File: src/rtl/adc_avg_decim.sv
// adc_avg_decim: per-channel boxcar average over 2^LOG2_DEC samples,
// decimating by the same factor, with a one-deep output register.
//
// Output handshake: a result is transferred on every rising edge where
// oVALID and iREADY are both 1. While oVALID=1 and iREADY=0, oDATA/oOTR hold.
// oVALID never drops without a transfer. A window that completes while the
// output is held is lost, and oOVF pulses for one cycle.
module adc_avg_decim #(
    parameter int CH_NUM   = 2,
    parameter int D_BIT    = 10,
    parameter int LOG2_DEC = 3
) (
    input  logic                    iCLK,
    input  logic                    iRST_N,
    input  logic                    iEN,
    input  logic                    iDFS,
    input  logic [CH_NUM*D_BIT-1:0] iDATA,
    input  logic                    iVALID,
    input  logic [CH_NUM-1:0]       iOTR,
    input  logic                    iREADY,
    output logic [CH_NUM*D_BIT-1:0] oDATA,
    output logic                    oVALID,
    output logic [CH_NUM-1:0]       oOTR,
    output logic                    oOVF,
    output logic                    oSTATE   // 1 = ACC, 0 = IDLE
);

    // The accumulator has LOG2_DEC bits of headroom, so a full window of
    // extreme samples can never overflow it.
    localparam int AW = D_BIT + LOG2_DEC;

    typedef enum logic {IDLE = 1'b0, ACC = 1'b1} state_t;

    state_t                state_q, state_d;
    logic [LOG2_DEC-1:0]   cnt_q;
    logic signed [AW-1:0]  acc_q  [CH_NUM];
    logic signed [AW-1:0]  sum    [CH_NUM];
    logic [D_BIT-1:0]      conv   [CH_NUM];
    logic [CH_NUM*D_BIT-1:0] result;
    logic [CH_NUM-1:0]     otr_q, otr_win;
    logic                  take, clr, complete, load, drop;

    // State register.
    always_ff @(posedge iCLK or negedge iRST_N) begin
        if (!iRST_N) state_q <= IDLE;
        else         state_q <= state_d;
    end

    // Next state and datapath controls. Dropping iEN discards the partial
    // window in either state; samples are taken whenever iEN is high.
    always_comb begin
        state_d  = state_q;
        clr      = !iEN;
        take     = iEN && iVALID;
        complete = take && (&cnt_q);
        load     = complete && (!oVALID || iREADY);
        drop     = complete && oVALID && !iREADY;
        case (state_q)
            IDLE:    if (iEN)  state_d = ACC;
            ACC:     if (!iEN) state_d = IDLE;
            default: state_d = IDLE;
        endcase
    end

    // Signed conversion, running sums and the averaged result. Straight
    // binary becomes two's complement by flipping the MSB; the average is
    // the top D_BIT bits of the sum, which floors toward minus infinity.
    always_comb begin
        result = '0;
        for (int ch = 0; ch < CH_NUM; ch++) begin
            conv[ch]          = iDATA[ch*D_BIT +: D_BIT];
            conv[ch][D_BIT-1] = iDATA[ch*D_BIT + D_BIT - 1] ^ ~iDFS;
            sum[ch]           = acc_q[ch] + {{LOG2_DEC{conv[ch][D_BIT-1]}}, conv[ch]};
            result[ch*D_BIT +: D_BIT] = sum[ch][AW-1 -: D_BIT];
        end
        otr_win = otr_q | iOTR;
    end

    // Window accumulators, sample counter and windowed OTR flags.
    always_ff @(posedge iCLK or negedge iRST_N) begin
        if (!iRST_N) begin
            cnt_q <= '0;
            otr_q <= '0;
            for (int ch = 0; ch < CH_NUM; ch++) acc_q[ch] <= '0;
        end else if (clr || complete) begin
            cnt_q <= '0;
            otr_q <= '0;
            for (int ch = 0; ch < CH_NUM; ch++) acc_q[ch] <= '0;
        end else if (take) begin
            cnt_q <= cnt_q + LOG2_DEC'(1);
            otr_q <= otr_win;
            for (int ch = 0; ch < CH_NUM; ch++) acc_q[ch] <= sum[ch];
        end
    end

    // Output register, valid flag and overflow pulse.
    always_ff @(posedge iCLK or negedge iRST_N) begin
        if (!iRST_N) begin
            oDATA  <= '0;
            oOTR   <= '0;
            oVALID <= 1'b0;
            oOVF   <= 1'b0;
        end else begin
            oOVF <= drop;
            if (load) begin
                oDATA  <= result;
                oOTR   <= otr_win;
                oVALID <= 1'b1;
            end else if (oVALID && iREADY) begin
                oVALID <= 1'b0;
            end
        end
    end

    assign oSTATE = (state_q == ACC);

endmodule

File: config.mk
export PLATFORM = ihp-sg13g2
export DESIGN_NAME = adc_avg_decim
export DESIGN_NICKNAME = d
export VERILOG_FILES = /design/src/rtl/adc_avg_decim.sv
export SDC_FILE = /design/constraint.sdc
export NUM_CORES = 1
export LEC_CHECK = 0
export ABC_AREA = 1
export BUFFER_PORTS_ARGS = -buffer_cell sg13g2_buf_2
export CORE_MARGIN = 17
export CORE_UTILIZATION = 40
export CTS_CLUSTER_SIZE = 7
export DETAILED_ROUTE_END_ITERATION = 8
export GPL_TIMING_DRIVEN = 0
export PLACE_DENSITY = 0.61
export SETUP_SLACK_MARGIN = 0.4
export SYNTH_ARGS = -nofsm -noshare
export SYNTH_HDL_FRONTEND = slang
export SYNTH_SLANG_ARGS = --single-unit
File: constraint.sdc
create_clock -name iCLK -period 1.5 [get_ports iCLK]
set_input_delay 0.3 -clock iCLK [delete_from_list [all_inputs] [get_ports iCLK]]
set_output_delay 0.3 -clock iCLK [all_outputs]
set_load 0.03 [all_outputs]
### Word-level counts from Yosys, hierarchy flattened

Index checks and enable logic that the tools add are counted.

| word-level totals | value |
|---|---|
| register bits | 56 |
| input bits | 28 |
| output and inout bits | 25 |
| logic and storage cells | 39 |

| cells by class | value |
|---|---|
| add/sub/neg operators | 3 |
| multiplexer cells | 9 |
| bitwise gates (word level) | 4 |
| reduce and logical (&&, ||, !) cells | 14 |

Operator list:

| cell | number |
|---|---|
| 2-to-1 mux 26 bit | 2 |
| adder 13 bit | 2 |
| logical AND 1 bit | 6 |
| 2-to-1 mux 3 bit | 2 |
| 2-to-1 mux 2 bit | 2 |
| nonzero test 2 bit | 2 |
| adder 3 x 1 -> 3 bit (second input constant) | 1 |
| zero test 1 bit | 3 |
| 2-to-1 mux 1 bit | 3 |
| AND reduction 3 bit | 1 |
| logical OR 1 bit | 2 |
| OR 2 bit | 1 |
| bitwise XOR 1 bit | 2 |
| NOT 1 bit | 1 |

### Longest topological paths before layout

| logic depth | value |
|---|---|
| depth after elaboration | 5 |
| depth in mapped cells | 20 |
| mapped depth without buffers | 20 |

### Worst setup path after synthesis

OpenSTA, ideal clock, no wires.

| timing path | value |
|---|---|
| kind | input-to-reg |
| start point | in iDATA[10] |
| end point | reg acc_q[12] in the netlist's numbering |
| library setup time | 0.118 ns |
| arrival | 1.394 ns |
| data required time | 1.382 ns |
| setup slack | -0.012 ns |
| stages | 20 |
| path buffers | 0 |
| cells stage by stage | nand2_2 o21ai_1 nand2_1 nand2_1 nand2_1 nand2_2 nand2_2 nand2_2 nand2_2 nand3_1 nand3_1 nand2_1 nand2_2 nand2_2 nand2_2 nand2_1 nand3_1 nand2_1 nand2_1 nand2_1 |

| on the way | value |
|---|---|
| cells in the longest elaborated chain, start to end | 3 |

RTL lines:

| item | line | RTL |
|---|---|---|
| start: declaration | 17 | `input logic [CH_NUM*D_BIT-1:0] iDATA,` |
| adder 13 bit | 73 | `sum[ch] = acc_q[ch] + {{LOG2_DEC{conv[ch][D_BIT-1]}}, conv[ch]};` |
| 2-to-1 mux 26 bit | 89 | `end else if (take) begin` |
| 2-to-1 mux 26 bit | 85 | `end else if (clr \|\| complete) begin` |
| end: declaration | 36 | `logic signed [AW-1:0] acc_q [CH_NUM];` |

No other way between the ends. The select of a mux whose other input is x is not followed.
A chain may end at the register's enable or synchronous reset.

### Worst setup path in the final report

| timing path | value |
|---|---|
| start point | reg acc_q[13] in the netlist's numbering |
| end point | reg acc_q[16] in the netlist's numbering |

| on the way | value |
|---|---|
| cells in the longest elaborated chain, start to end | 3 |

RTL lines:

| item | line |
|---|---|
| adder 13 bit | 73 |
| 2-to-1 mux 26 bit | 89 |
| 2-to-1 mux 26 bit | 85 |

No other way between the ends. The select of a mux whose other input is x is not followed.

==> results.sh <==
export IMPL_status="finished, violations left"
export IMPL_violations="setup timing"
export IMPL_syn_avg_cell_area_sq_um=15.3
export IMPL_crit_path_max_incr_delay_ns=0.20
export IMPL_cts_tree="done"
export IMPL_nets=558
export IMPL_drv_cap=0
export IMPL_drt_initial_drc_count=162
export IMPL_diodes=0
export IMPL_ant_nets=0
export IMPL_pin_count=53
export IMPL_r2r_start="acc_q[13]$_DFFE_PN0P_"
export IMPL_wl_metal3_um=5070
export IMPL_core_area_sq_um=13200
export IMPL_wl_per_cell_um=21.9
export IMPL_syn_to_final_growth_pct=31.6
export IMPL_reg2reg_slack_ns=-0.15
export IMPL_num_vias=2809
export IMPL_design_area_sq_um=7210
export IMPL_synth_area_sq_um=5480
export IMPL_synth_nets=386
export IMPL_period_share_pct=110
export IMPL_cts_sinks=56
export IMPL_final_common_cell="buf_1"
export IMPL_drtPass1Iterations=4
export IMPL_p_leak_nw=421
export IMPL_holdCritStartpoint="iEN"
export IMPL_tightest_slew_ns=0.321
export IMPL_yosysWarnings=1
export IMPL_skew_ns=0.00425
export IMPL_power_mw=3.61
export IMPL_grt_pass1_vias=2903
export IMPL_fillers=740
export IMPL_most_common_layout_cells="buf_1, nand2_1, buf_2"
export IMPL_antenna_found_initial=0
export IMPL_portBuffers=52
export IMPL_grt_pass1_wl_um=17900
export IMPL_r2r_end="acc_q[16]$_DFFE_PN0P_"
export IMPL_via_per_inst=5.32
export IMPL_final_cells=528
export IMPL_setup_tns_ns=-1.34
export IMPL_required_ns=1.61
export IMPL_hold_violations=0
export IMPL_die_y_um=151
export IMPL_routed_wl_um=11600
export IMPL_rr_worst_depth=19
export IMPL_preCtsSetupSlack_ns=-0.284
export IMPL_grt_usage_pct=7.04
export IMPL_netlist_instances=358
export IMPL_die_x_um=151
export IMPL_fin_ws_ns=-0.153
export IMPL_slew_headroom_pct=87.2
export IMPL_worstSkewPairLatency_ns=0.24
export IMPL_cp_start_kind="flop"
export IMPL_hold_class="in -> reg"
export IMPL_end_kind="flop"
export IMPL_wl_metal2_um=6110
export IMPL_clk_path_buf_depth=2
export IMPL_drc_errors=0
export IMPL_cpMostUsedCell="buf_1"
export IMPL_cts_root_buf="buf_4"
export IMPL_cts_made_buffers=9
export IMPL_gp_congestion=0.501
export IMPL_path_class="reg -> reg"
export IMPL_synth_cell_types=20
export IMPL_place_inst=427
export IMPL_grt_ovfl_total=0
export IMPL_rsz0062_at_grt="true"
export IMPL_fanout_violations=0
export IMPL_dieArea_sq_um=22800
export IMPL_hold_depth=1
export IMPL_setup_viol=18
export IMPL_place_area_sq_um=6100
export IMPL_metal4WireLength_um=400
export IMPL_clk_pin_slew_ns=0.05
export IMPL_htreeDepth=3
export IMPL_path_cells="nand2_2 > o21ai_1 > buf_1 > nand2_2 > nand2_2 > buf_1 > buf_1 > buf_1 > buf_1 > buf_1 > buf_1 > buf_1 > buf_1 > buf_1 > buf_1 > buf_2 > xor2_1 > nand2_1 > o21ai_1"
export IMPL_arrival_ns=1.76
export IMPL_initial_core_util_pct=41.4
export IMPL_tapcell_inserted=0
export IMPL_ys_seq_area_share_pct=50.1
export IMPL_grt_start_max_net_pins=9
export IMPL_hold_path_end="oSTATE$_DFF_PN0_"
export IMPL_fmax_ghz=0.605
export IMPL_finalCriticalPeriod_ns=1.65
export IMPL_final_layout_size_suffix_gt1_share_pct=28.0
export IMPL_ys_ff_latch=56
export IMPL_power_density_nw_per_um2=501
export IMPL_crit_slowest_cell="dfrbpq_2"
export IMPL_ctsHoldBuffers=0
export IMPL_critPathMaxFanout=2
export IMPL_rows=30
export IMPL_maxSlewViolCount=0
export IMPL_ir_drop_mv=8.74
export IMPL_hpwl_um=7950
critical path, delay by kind of cell (launching register included):
family	cells	cell delay (ns)
compound gates	2	0.17
flops	1	0.20
xor+xnor	1	0.12
simple gates	4	0.23
buf+inv	12	0.81
state kept, by name (all words and copies together), names as in the netlist:
| register | count |
|---|---|
| acc_q | 26 |
| oOVF | 1 |
| oDATA | 20 |
| oOTR | 2 |
| oSTATE | 1 |
| otr_q | 2 |
| oVALID | 1 |
| cnt_q | 3 |
how the worst max path moves through the flow:
stage | cells past startpoint | to | startpoint | slack, ns
2_1_floorplan | 19 | acc_q[24]$_DFFE_PN0P_ | iDATA[0] | -0.003
3_3_place_gp | 20 | oDATA[8]$_DFFE_PN0P_ | iDATA[0] | -0.22
3_5_place_dp | 9 | oDATA[2]$_DFFE_PN0P_ | iEN | -0.28
5_1_grt | 19 | acc_q[16]$_DFFE_PN0P_ | acc_q[13]$_DFFE_PN0P_ | -0.26
6_report | 19 | acc_q[16]$_DFFE_PN0P_ | acc_q[13]$_DFFE_PN0P_ | -0.15
4_1_cts | 20 | oDATA[9]$_DFFE_PN0P_ | acc_q[13]$_DFFE_PN0P_ | -0.05
per-stage QoR:
step	hold slack (ns)	util [%]
final	0.161	54.5
after detailed placement	0.286	46.1
after global placement	0.281	45.2
after global routing	0.122	54.5
after CTS	0.141	52.9
after floorplan	0.271	-
area by class of cell:
class	count	area [sq um]	area share (%)
clock buffers	9	131	1.81
flip-flops and latches	56	2750	38.2
plain buffers	5	92.5	1.28
inverters	40	230	3.20
multi-input cells	257	2590	36.0
repair buffers	161	1410	19.6
layer usage:
layer / global-route usage, % / up-vias / share of wire [%]
Metal1: - / 1525 / -
Metal4: 0 / 0 / 3.5
Metal5: 0 / - / 0
Metal3: 11.8 / 45 / 44
Metal2: 16.9 / 1239 / 53
synth_stat cells:
| library cell | instances | area (sq um) |
|---|---|---|
| a21o_1 | 1 | 12.7 |
| a21oi_1 | 10 | 90.7 |
| a22oi_1 | 4 | 43.4 |
| buf_1 | 3 | 21.8 |
| buf_2 | 2 | 18.1 |
| dfrbpq_1 | 56 | 2740 |
| inv_1 | 40 | 218 |
| mux2_1 | 11 | 200 |
| nand2_1 | 91 | 660 |
| nand2_2 | 22 | 240 |
| nand2b_1 | 6 | 54.4 |
| nand3_1 | 21 | 191 |
| nand3b_1 | 2 | 25.4 |
| nor2_1 | 17 | 123 |
| nor2b_1 | 3 | 27.2 |
| nor3_1 | 4 | 36.3 |
| o21ai_1 | 30 | 272 |
| or2_1 | 1 | 9.07 |
| xnor2_1 | 10 | 145 |
| xor2_1 | 24 | 348 |
logic make-up after synthesis:
logic type | after synthesis | share of synthesized area, %
flip-flops | 56 | 50.1
multiplexers | 11 | 3.64
AO/OA/AOI/OAI | 45 | 7.65
AND/OR/NAND/NOR | 167 | 24.9
buffers and inverters | 45 | 4.70
XOR/XNOR | 34 | 9.01
power breakdown:
group | switching (mW) | total (mW) | internal [mW]
Combinational | 0.451 | 0.820 | 0.369
Sequential | 0.0696 | 2.26 | 2.19
Clock | 0.316 | 0.538 | 0.222
Total | 0.836 | 3.61 | 2.78
what timing repair did:
action / in CTS / in global routing
resized for setup: 34 / 35
pin swaps: 16 / 19
setup buffers: 77 / 15
setup endpoints to repair: 47 / 48
Note: power is estimated with default switching activity, not from simulation.
